--- src/rtl/fb_port_arbiter_if.sv ---
// Port bundle between the frame-buffer arbiter, its clients (scan-out, capture,
// clear control) and the single-port BRAM primitive.
interface fb_port_arbiter_if #(
  parameter int ADDR_W     = 14,
  parameter int DATA_W     = 8,
  parameter int FIFO_DEPTH = 4
);
  localparam int LVL_W = $clog2(FIFO_DEPTH) + 1;

  logic              RD_EN;
  logic [ADDR_W-1:0] RD_ADDR;
  logic [DATA_W-1:0] RD_DATA;
  logic              RD_VALID;
  logic              WR_VALID;
  logic              WR_READY;
  logic [ADDR_W-1:0] WR_ADDR;
  logic [DATA_W-1:0] WR_DATA;
  logic              CLR_START;
  logic [DATA_W-1:0] CLR_VALUE;
  logic              CLR_BUSY;
  logic [LVL_W-1:0]  FIFO_LEVEL;
  logic [ADDR_W-1:0] MEM_ADDR;
  logic              MEM_WE;
  logic [DATA_W-1:0] MEM_DIN;
  logic [DATA_W-1:0] MEM_DOUT;

  modport slave (
    input  RD_EN, RD_ADDR, WR_VALID, WR_ADDR, WR_DATA, CLR_START, CLR_VALUE, MEM_DOUT,
    output RD_DATA, RD_VALID, WR_READY, CLR_BUSY, FIFO_LEVEL, MEM_ADDR, MEM_WE, MEM_DIN
  );

  modport master (
    output RD_EN, RD_ADDR, WR_VALID, WR_ADDR, WR_DATA, CLR_START, CLR_VALUE, MEM_DOUT,
    input  RD_DATA, RD_VALID, WR_READY, CLR_BUSY, FIFO_LEVEL, MEM_ADDR, MEM_WE, MEM_DIN
  );
endinterface

--- src/rtl/fb_port_arbiter.sv ---
// Single-port frame-buffer arbiter: scan-out reads always win, capture writes
// queue in a small FIFO and drain on idle cycles, full-buffer clear sequencer.
module fb_port_arbiter #(
  parameter int ADDR_W     = 14,
  parameter int DATA_W     = 8,
  parameter int MEM_WORDS  = 16384,
  parameter int FIFO_DEPTH = 4
) (
  input  logic                CLK,
  input  logic                RESET,
  fb_port_arbiter_if.slave    bus
);

  localparam int                PTR_W     = $clog2(FIFO_DEPTH);
  localparam int                LVL_W     = PTR_W + 1;
  localparam logic [ADDR_W-1:0] LAST_ADDR = ADDR_W'(MEM_WORDS - 1);
  localparam logic [LVL_W-1:0]  FULL_LVL  = LVL_W'(FIFO_DEPTH);

  typedef enum logic [1:0] {
    S_IDLE,
    S_DRAIN,
    S_CLEAR
  } state_t;

  state_t            state, state_nxt;

  logic [ADDR_W-1:0] fifo_addr [FIFO_DEPTH];
  logic [DATA_W-1:0] fifo_data [FIFO_DEPTH];
  logic [PTR_W-1:0]  wr_ptr, rd_ptr;
  logic [LVL_W-1:0]  level, level_nxt;

  logic [ADDR_W-1:0] clr_cnt;
  logic [DATA_W-1:0] clr_val;
  logic              rd_valid_q;

  logic              fifo_empty;
  logic              push, pop, clr_wr, clr_accept;

  assign fifo_empty = (level == '0);

  assign bus.WR_READY = !RESET && (state == S_IDLE) && (level != FULL_LVL);
  assign push         = bus.WR_VALID && bus.WR_READY;

  // The reader owns the port whenever it asks; clear and drain only use leftovers.
  assign clr_wr     = !RESET && !bus.RD_EN && (state == S_CLEAR);
  assign pop        = !RESET && !bus.RD_EN && (state != S_CLEAR) && !fifo_empty;
  assign clr_accept = bus.CLR_START && (state == S_IDLE);

  assign level_nxt = level + {{(LVL_W-1){1'b0}}, push} - {{(LVL_W-1){1'b0}}, pop};

  always_comb begin
    // NOTE: every combinational output gets a default first so no path can infer a latch.
    state_nxt = state;
    case (state)
      S_IDLE:  if (bus.CLR_START) state_nxt = (!fifo_empty || push) ? S_DRAIN : S_CLEAR;
      S_DRAIN: if (level_nxt == '0) state_nxt = S_CLEAR;
      S_CLEAR: if (clr_wr && (clr_cnt == LAST_ADDR)) state_nxt = S_IDLE;
      default: state_nxt = S_IDLE;
    endcase
  end

  always_comb begin
    bus.MEM_ADDR = bus.RD_ADDR;
    bus.MEM_DIN  = fifo_data[rd_ptr];
    bus.MEM_WE   = 1'b0;
    if (bus.RD_EN) begin
      bus.MEM_ADDR = bus.RD_ADDR;
    end else if (clr_wr) begin
      bus.MEM_ADDR = clr_cnt;
      bus.MEM_DIN  = clr_val;
      bus.MEM_WE   = 1'b1;
    end else if (pop) begin
      bus.MEM_ADDR = fifo_addr[rd_ptr];
      bus.MEM_WE   = 1'b1;
    end
  end

  // NOTE: sequential state uses non-blocking assignments so every register samples pre-edge values.
  always_ff @(posedge CLK) begin
    if (RESET) state <= S_IDLE;
    else       state <= state_nxt;
  end

  always_ff @(posedge CLK) begin
    if (RESET) begin
      wr_ptr     <= '0;
      rd_ptr     <= '0;
      level      <= '0;
      clr_cnt    <= '0;
      clr_val    <= '0;
      rd_valid_q <= 1'b0;
    end else begin
      if (push) wr_ptr <= wr_ptr + 1'b1;
      if (pop)  rd_ptr <= rd_ptr + 1'b1;
      level      <= level_nxt;
      rd_valid_q <= bus.RD_EN;
      if (clr_accept) begin
        clr_val <= bus.CLR_VALUE;
        clr_cnt <= '0;
      end else if (clr_wr && (clr_cnt != LAST_ADDR)) begin
        clr_cnt <= clr_cnt + 1'b1;
      end
    end
  end

  // NOTE: FIFO storage is deliberately not reset; the pointers and level define validity.
  always_ff @(posedge CLK) begin
    if (push) begin
      fifo_addr[wr_ptr] <= bus.WR_ADDR;
      fifo_data[wr_ptr] <= bus.WR_DATA;
    end
  end

  assign bus.RD_DATA    = bus.MEM_DOUT;
  assign bus.RD_VALID   = rd_valid_q;
  assign bus.CLR_BUSY   = (state != S_IDLE);
  assign bus.FIFO_LEVEL = level;

endmodule

--- src/flat_wrapper.sv ---
// flat-port wrapper written by rule: the top's interface ports become plain ports
module fb_port_arbiter_flat 
#(
  parameter int ADDR_W     = 14,
  parameter int DATA_W     = 8,
  parameter int MEM_WORDS  = 16384,
  parameter int FIFO_DEPTH = 4
)
  (CLK, RESET, bus_RD_EN, bus_RD_ADDR, bus_WR_VALID, bus_WR_ADDR, bus_WR_DATA, bus_CLR_START, bus_CLR_VALUE, bus_MEM_DOUT, bus_RD_DATA, bus_RD_VALID, bus_WR_READY, bus_CLR_BUSY, bus_FIFO_LEVEL, bus_MEM_ADDR, bus_MEM_WE, bus_MEM_DIN);
  fb_port_arbiter_if #(.ADDR_W(ADDR_W), .DATA_W(DATA_W), .FIFO_DEPTH(FIFO_DEPTH)) bus_i ();
  input  logic CLK;
  input  logic RESET;
  input wire logic [$bits(bus_i.RD_EN)-1:0] bus_RD_EN;
  input wire logic [$bits(bus_i.RD_ADDR)-1:0] bus_RD_ADDR;
  input wire logic [$bits(bus_i.WR_VALID)-1:0] bus_WR_VALID;
  input wire logic [$bits(bus_i.WR_ADDR)-1:0] bus_WR_ADDR;
  input wire logic [$bits(bus_i.WR_DATA)-1:0] bus_WR_DATA;
  input wire logic [$bits(bus_i.CLR_START)-1:0] bus_CLR_START;
  input wire logic [$bits(bus_i.CLR_VALUE)-1:0] bus_CLR_VALUE;
  input wire logic [$bits(bus_i.MEM_DOUT)-1:0] bus_MEM_DOUT;
  output wire logic [$bits(bus_i.RD_DATA)-1:0] bus_RD_DATA;
  output wire logic [$bits(bus_i.RD_VALID)-1:0] bus_RD_VALID;
  output wire logic [$bits(bus_i.WR_READY)-1:0] bus_WR_READY;
  output wire logic [$bits(bus_i.CLR_BUSY)-1:0] bus_CLR_BUSY;
  output wire logic [$bits(bus_i.FIFO_LEVEL)-1:0] bus_FIFO_LEVEL;
  output wire logic [$bits(bus_i.MEM_ADDR)-1:0] bus_MEM_ADDR;
  output wire logic [$bits(bus_i.MEM_WE)-1:0] bus_MEM_WE;
  output wire logic [$bits(bus_i.MEM_DIN)-1:0] bus_MEM_DIN;
  assign bus_i.RD_EN = bus_RD_EN;
  assign bus_i.RD_ADDR = bus_RD_ADDR;
  assign bus_i.WR_VALID = bus_WR_VALID;
  assign bus_i.WR_ADDR = bus_WR_ADDR;
  assign bus_i.WR_DATA = bus_WR_DATA;
  assign bus_i.CLR_START = bus_CLR_START;
  assign bus_i.CLR_VALUE = bus_CLR_VALUE;
  assign bus_i.MEM_DOUT = bus_MEM_DOUT;
  assign bus_RD_DATA = bus_i.RD_DATA;
  assign bus_RD_VALID = bus_i.RD_VALID;
  assign bus_WR_READY = bus_i.WR_READY;
  assign bus_CLR_BUSY = bus_i.CLR_BUSY;
  assign bus_FIFO_LEVEL = bus_i.FIFO_LEVEL;
  assign bus_MEM_ADDR = bus_i.MEM_ADDR;
  assign bus_MEM_WE = bus_i.MEM_WE;
  assign bus_MEM_DIN = bus_i.MEM_DIN;
  fb_port_arbiter #(.ADDR_W(ADDR_W), .DATA_W(DATA_W), .MEM_WORDS(MEM_WORDS), .FIFO_DEPTH(FIFO_DEPTH)) u_core (.CLK(CLK), .RESET(RESET), .bus(bus_i));
endmodule
--- config.mk ---
export PLATFORM = asap7
export DESIGN_NAME = fb_port_arbiter_flat
export DESIGN_NICKNAME = d
export VERILOG_FILES = /design/src/rtl/fb_port_arbiter_if.sv /design/src/rtl/fb_port_arbiter.sv /design/src/flat_wrapper.sv
export SDC_FILE = /design/constraint.sdc
export NUM_CORES = 1
export LEC_CHECK = 0
export ABC_AREA = 1
export BUFFER_PORTS_ARGS = -buffer_cell BUFx2_ASAP7_75t_R
export CAP_MARGIN = 5
export CORE_ASPECT_RATIO = 0.8
export CORE_UTILIZATION = 35
export CORNER = BC
export DETAILED_ROUTE_END_ITERATION = 8
export GPL_ROUTABILITY_DRIVEN = 1
export SLEW_MARGIN = 20
export SYNTH_ARGS = -nofsm -noshare
export SYNTH_HDL_FRONTEND = slang
export SYNTH_SLANG_ARGS = --single-unit
--- constraint.sdc ---
# times in ps, capacitances in fF
create_clock -name CLK -period 310 [get_ports CLK]
set_input_delay 15.5 -clock CLK [delete_from_list [all_inputs] [get_ports CLK]]
set_output_delay 15.5 -clock CLK [all_outputs]
set_load 2 [all_outputs]
==> results.py, run 1 <==
metrics = {
    "clock_network": {
        "clock-sinks": 122,
        "cts.path.max_buffers": 2,
        "cts_max_level": 4,
        "cts_tree": "done",
        "postCtsSetupBuffers": 0,
        "root_buffer": "BUFx4",
        "clkLatencyLatePin_ps": 61,
        "clk_pin_slew_ps": 12,
        "cts_buffers": 17,
    },
    "die": {
        "core-area_um2": 250,
        "ioPinCount": 94,
        "die_area_um2": 323,
        "start_util_pct": 35.7,
        "die_x_um": 19.9,
        "fp-row-count": 52,
        "die_y_um": 16.3,
    },
    "job": {
        "max_cap_violations": 0,
    },
    "yosys": {
        "synth_ff_type": "DFFHQNx1",
        "yosysTopAreaCell": "DFFHQNx1",
        "synth_area_leaders": "DFFHQNx1, AO21x1, OA21x2, NOR2x1, NAND2x1",
        "yosysWarnings": 1,
        "synthDistinctLibCells": 29,
        "synth.cell_area_um2": 89.2,
        "post-synth-top-area-fraction_pct": 39.9,
        "synthCells": 733,
        "ys_seq_area_share_pct": 39.9,
        "avgSynthCellArea_um2": 0.122,
        "synth-seq-cells": 122,
        "async_flop_share_pct": 0,
        "synth_nets": 791,
    },
    "power": {
        "power_leakage_nw": 69.0,
        "power_mw": 3.03,
        "powerDensity_mw_per_mm2": 27400,
        "max-vdd-ir-drop_v": 0.00640,
    },
    "worst_setup_path": {
        "rr_worst_depth": 13,
        "cp-startpoint": "u_core.state[1]",
        "rr_endpoint": "u_core.state[0]",
        "cp-start-kind": "flip-flop",
        "worst-path-max-fanout": 15,
        "crit_arrival_ps": 282,
        "endpoint": "bus_MEM_ADDR[12]",
        "worstSetupPathType": "flip-flop to output pin",
        "ff2ff_setup_slack_ps": 23,
        "rr_startpoint": "u_core.state[1]",
        "cp.required_ps": 295,
        "cp-end-kind": "output pin",
    },
    "sta": {
        "final.setup_skew_ps": 3.30,
        "tns_ps": 0,
        "hold_violations": 0,
        "rsz0062_at_grt": "no",
        "max_freq_mhz": 3370,
        "finalMaxSlewViolations": 0,
        "min_period_ps": 297,
        "fin_crit_sh_pct": 95.8,
        "worst_pin_slew_ps": 125,
        "setup_violations": 0,
        "slew_headroom_pct": 61.0,
    },
    "global_route": {
        "grt_usage_pct": 6.89,
        "grt_pass1_vias": 6040,
        "grt_pass1_wl_um": 2840,
        "globalRouteOverflowTotal": 0,
        "grt_start_max_net_pins": 58,
    },
    "layout": {
        "syn_to_final_growth_pct": 23.9,
        "nets": 972,
        "layout_common_cells": "BUFx2, AO21x1, DFFHQNx1, OA21x2, INVx1",
        "antenna_cells": 0,
        "final_common_cell": "BUFx2",
        "drive_gt1_share_pct": 40.2,
        "postLayoutCellArea_um2": 111,
    },
    "route": {
        "drc": 0,
        "routed_wirelength_um": 1790,
        "wl_per_cell_um": 1.74,
        "dr.pass1.iters": 4,
        "dr.first_iter.drc_count": 115,
        "m4_length_um": 129,
        "routed_via_density": 6.32,
        "route.m3.wl_um": 750,
        "num_vias": 6517,
        "m2Wirelength_um": 852,
        "postRouteAntennaNets": 0,
    },
    "placed_design": {
        "dpl_cell_area_um2": 95.1,
        "gp_congestion": 0.529,
        "dp_hpwl_um": 1180,
        "port_buffers": 77,
    },
    "outcome": {
        "status": "finished clean",
    },
    "min_path": {
        "holdPathStages": 5,
        "min_path_type": "input port to flip-flop",
    },
}
==> worst min path at each step <==
stage                               start                      end  slack, ps
after floorplan                 bus_RD_EN      u_core.bus.RD_VALID         18
after global placement    bus_MEM_DOUT[1]           bus_RD_DATA[1]         31
after detailed placement  bus_MEM_DOUT[1]           bus_RD_DATA[1]         31
after CTS                 bus_WR_ADDR[13]  u_core.fifo_addr[3][13]          3
after global routing            bus_RD_EN      u_core.bus.RD_VALID          2
final                     bus_WR_ADDR[13]  u_core.fifo_addr[3][13]          3
==> cell usage after synthesis, drive strengths merged (2+ instances only) <==
cell type / instances
AO21: 141
AOI211: 3
NOR3: 2
AND3: 12
OR5: 3
NAND3: 4
XOR2: 3
AND2: 10
DFFHQN: 122
AOI21: 29
OAI21: 6
NOR2: 90
INV: 94
OA21: 98
NAND2: 64
BUF: 49
==> per-stage QoR <==
stage,cells,util [%],hold WS [ps],worst slack [ps]
floorplan,733,-,17.7,38.7
global placement,877,38.0,31.0,30.7
detailed placement,877,38.0,31.0,29.3
CTS,1031,44.2,2.70,6.53
global route,1031,44.2,1.95,0.196
finish,1031,44.2,3.37,12.9
==> cell families (layout without fill, tap and decap cells) <==
family	count (synthesis)	in the layout	synth area share, %
compound gates	279	279	30.6
xor+xnor	3	3	0.539
fa+ha+maj	1	1	0.229
buf+inv	143	337	9.28
flops	122	122	39.9
simple gates	185	185	19.5
==> routing by layer <==
| layer | global-route usage, % | part of all wire [%] | vias up |
|---|---|---|---|
| M6 | 0.0592 | 0 | 0 |
| M2 | 17.7 | 48 | 3456 |
| M4 | 1.97 | 7.2 | 67 |
| M1 | - | - | 2737 |
| M5 | 2.00 | 3.2 | 6 |
| M7 | 0 | 0 | - |
| M3 | 12.1 | 42 | 251 |
==> layout make-up <==
cell class / count / area [um2]
fill: 1338 / 140
multi-input combinational: 468 / 45.4
sequential: 122 / 35.6
timing repair buffer: 211 / 15.8
clock buffer: 28 / 6.24
inverter: 94 / 4.23
tap: 104 / 3.03
clock inverter: 4 / 0.321
==> power by group <==
part	internal, mW	switching, mW
Clock	0.574	0.263
Sequential	0.935	0.132
Combinational	0.614	0.510
Total	2.12	0.905
==> critical path, cell delays in order, from the launching register on <==
cell      delay, ps
DFFHQNx1         58
INVx1            18
NAND2x1          19
NAND2x1          17
NOR2x1           15
INVx2            20
AO21x1           22
AO21x1           18
OA21x2           13
BUFx2            15
==> flip-flops by register name, indices dropped and copies added, names as in the netlist, named ones only <==
register / flops
u_core.clr_cnt: 14
u_core.clr_val: 8
u_core.rd_ptr: 2
u_core.fifo_addr: 56
u_core.fifo_data: 32
u_core.state: 2
u_core.bus.RD_VALID: 1
u_core.wr_ptr: 2
u_core.bus.FIFO_LEVEL: 3
==> repair_timing <==
action / CTS / global route
resized for setup: 0 / 1
setup endpoints to repair: 0 / 9
endpoints found under the hold margin: 108 / 0
hold buffers: 122 / 0
(Power assumes the default switching activity.)
==> run 2, diff against run 1 <==
==> constraint.sdc (replaced) <==
# times in ps, capacitances in fF
create_clock -name CLK -period 310 [get_ports CLK]
set_input_delay 15.5 -clock CLK [delete_from_list [all_inputs] [get_ports CLK]]
set_output_delay 15.5 -clock CLK [all_outputs]
set_load 1 [all_outputs]
==> results.py, run 2 (synthesis results as in run 1) <==
metrics = {
    "route": {
        "routed_wirelength_um": 1770,
        "num_vias": 6512,
        "routed_via_density": 6.29,
        "wl_per_cell_um": 1.71,
        "dr.first_iter.drc_count": 161,
        "dr.pass1.iters": 3,
        "drc": 0,
        "postRouteAntennaNets": 0,
    },
    "sta": {
        "slew_headroom_pct": 61.0,
        "rsz0062_at_grt": "no",
        "hold_violations": 0,
        "fin_crit_sh_pct": 93.6,
        "min_period_ps": 290,
        "worst_pin_slew_ps": 125,
        "final.setup_skew_ps": 3.08,
        "max_freq_mhz": 3450,
        "holdWs_ps": 2.70,
        "setup_violations": 0,
        "tns_ps": 0,
        "finalMaxSlewViolations": 0,
    },
    "power": {
        "power_leakage_nw": 69.4,
        "powerDensity_mw_per_mm2": 27100,
        "max-vdd-ir-drop_v": 0.00589,
    },
    "worst_setup_path": {
        "worst-path-max-fanout": 15,
        "cp_cell_sequence": "INVx1 > NAND2x1 > NAND2x1 > NOR2x1 > INVx2 > AO21x1 > AO21x1 > OA21x2 > BUFx2",
        "cpMaxStageDelayCell": "DFFHQNx2",
        "cp.required_ps": 295,
        "cpLargestDelayFamily": "flip-flops",
        "slowest_delay_ps": 54,
        "worstSetupPathType": "flip-flop to output pin",
        "worst-path-stages": 9,
        "cp-start-kind": "flip-flop",
        "crit_arrival_ps": 275,
        "cp-end-kind": "output pin",
        "rr_worst_depth": 13,
        "cp_num_buf_inv": 3,
    },
    "layout": {
        "syn_to_final_growth_pct": 24.2,
        "top_register": "u_core.fifo_addr",
        "reg_top3": "u_core.fifo_addr (56), u_core.fifo_data (32), u_core.clr_cnt (14)",
        "postLayoutCellArea_um2": 111,
        "largest_register_ffs": 56,
        "layout_common_cells": "BUFx2, AO21x1, DFFHQNx1, OA21x2, INVx1",
        "antenna_cells": 0,
        "drive_gt1_share_pct": 40.6,
        "nets": 977,
        "final_common_cell": "BUFx2",
    },
    "global_route": {
        "grt_usage_pct": 6.90,
        "grt_start_max_net_pins": 45,
        "grt_pass1_wl_um": 2840,
        "globalRouteOverflowTotal": 0,
        "use_m4_pct": 2.25,
        "grtUsagem2_pct": 17.5,
        "top_usage_layer": "M2",
        "grt_pass1_vias": 6073,
        "use_m3_pct": 12.0,
    },
    "min_path": {
        "holdPathStages": 5,
        "min_path_type": "input port to flip-flop",
    },
    "die": {
        "die_area_um2": 323,
        "die_y_um": 16.3,
        "core-area_um2": 250,
        "fp-row-count": 52,
        "die_x_um": 19.9,
        "start_util_pct": 35.7,
        "ioPinCount": 94,
    },
    "clock_network": {
        "cts.path.max_buffers": 2,
        "clock-sinks": 122,
        "cts_max_level": 4,
        "root_buffer": "BUFx4",
        "clk_pin_slew_ps": 11,
        "clkLatencyLatePin_ps": 61,
        "cts_tree": "done",
        "postCtsSetupBuffers": 0,
        "cts_buffers": 17,
    },
    "placed_design": {
        "dpl_cell_area_um2": 95.5,
        "port_buffers": 77,
        "dp_hpwl_um": 1210,
        "gp_congestion": 0.528,
    },
    "job": {
        "max_cap_violations": 0,
    },
    "outcome": {
        "status": "finished clean",
    },
}
run 2: changes by cell type in the layout (fill, tap and decap cells not counted), sizes merged:
cell,before,now
INV,98,99
BUF,239,243
run 2: worst reg2reg max path, stage by stage (launching register included):
cell and delay, ps:
DFFHQNx1 53, NAND2x1 25, NOR2x2 17, NOR2x2 13, NAND2x2 13, AOI21x1 21, FAx1 20, XOR2x2 29
XOR2x2 21, NOR2x1 10, OAI21x1 15, NAND2x1 12, AOI211x1 13, BUFx2 16
run 2: area by class of cell:
| class | count | area (um2) |
|---|---|---|
| fill | 1333 | 139 |
| multi-input combinational | 468 | 45.4 |
| sequential | 122 | 35.6 |
| timing repair buffer | 216 | 16.2 |
| clock buffer | 27 | 6.12 |
| inverter | 94 | 4.21 |
| tap | 104 | 3.03 |
| clock inverter | 5 | 0.365 |
run 2: per-stage QoR:
step	cells	util [%]	power (mW)	worst slack [ps]
6_report	1036	44.3	3.00	19.9
5_1_grt	1036	44.3	3.10	8.18
4_1_cts	1036	44.3	3.01	11.6
3_5_place_dp	882	38.2	2.09	27.9
3_3_place_gp	882	38.2	2.09	30.8
2_1_floorplan	733	-	1.93	41.0
run 2: worst paths after layout:
path                                               start                      end  slack [ps]
worst max-delay path                     u_core.state[1]         bus_MEM_ADDR[11]          20
worst min register to register        u_core.clr_cnt[12]       u_core.clr_cnt[12]          40
worst min-delay path                     bus_WR_ADDR[13]  u_core.fifo_addr[3][13]           3
worst max register to register  u_core.bus.FIFO_LEVEL[1]          u_core.state[0]          29
run 2: timing repair:
| action | in CTS | in global routing |
|---|---|---|
| gates resized for setup | 0 | 1 |
| hold buffers | 122 | 0 |
| hold endpoints to repair | 108 | 0 |
| endpoints found under the setup margin | 0 | 1 |
run 2: power breakdown:
part           total [mW]  internal, mW  switching, mW
clock network       0.829         0.567          0.262
registers            1.07         0.936          0.133
logic                1.10         0.616          0.487
run 2: layer usage:
| metal | routed length [um] | share of wire [%] |
|---|---|---|
| M4 | 134 | 7.6 |
| M7 | 0 | 0 |
| M6 | 0 | 0 |
| M2 | 834 | 47 |
| M3 | 740 | 42 |
| M5 | 59 | 3.3 |
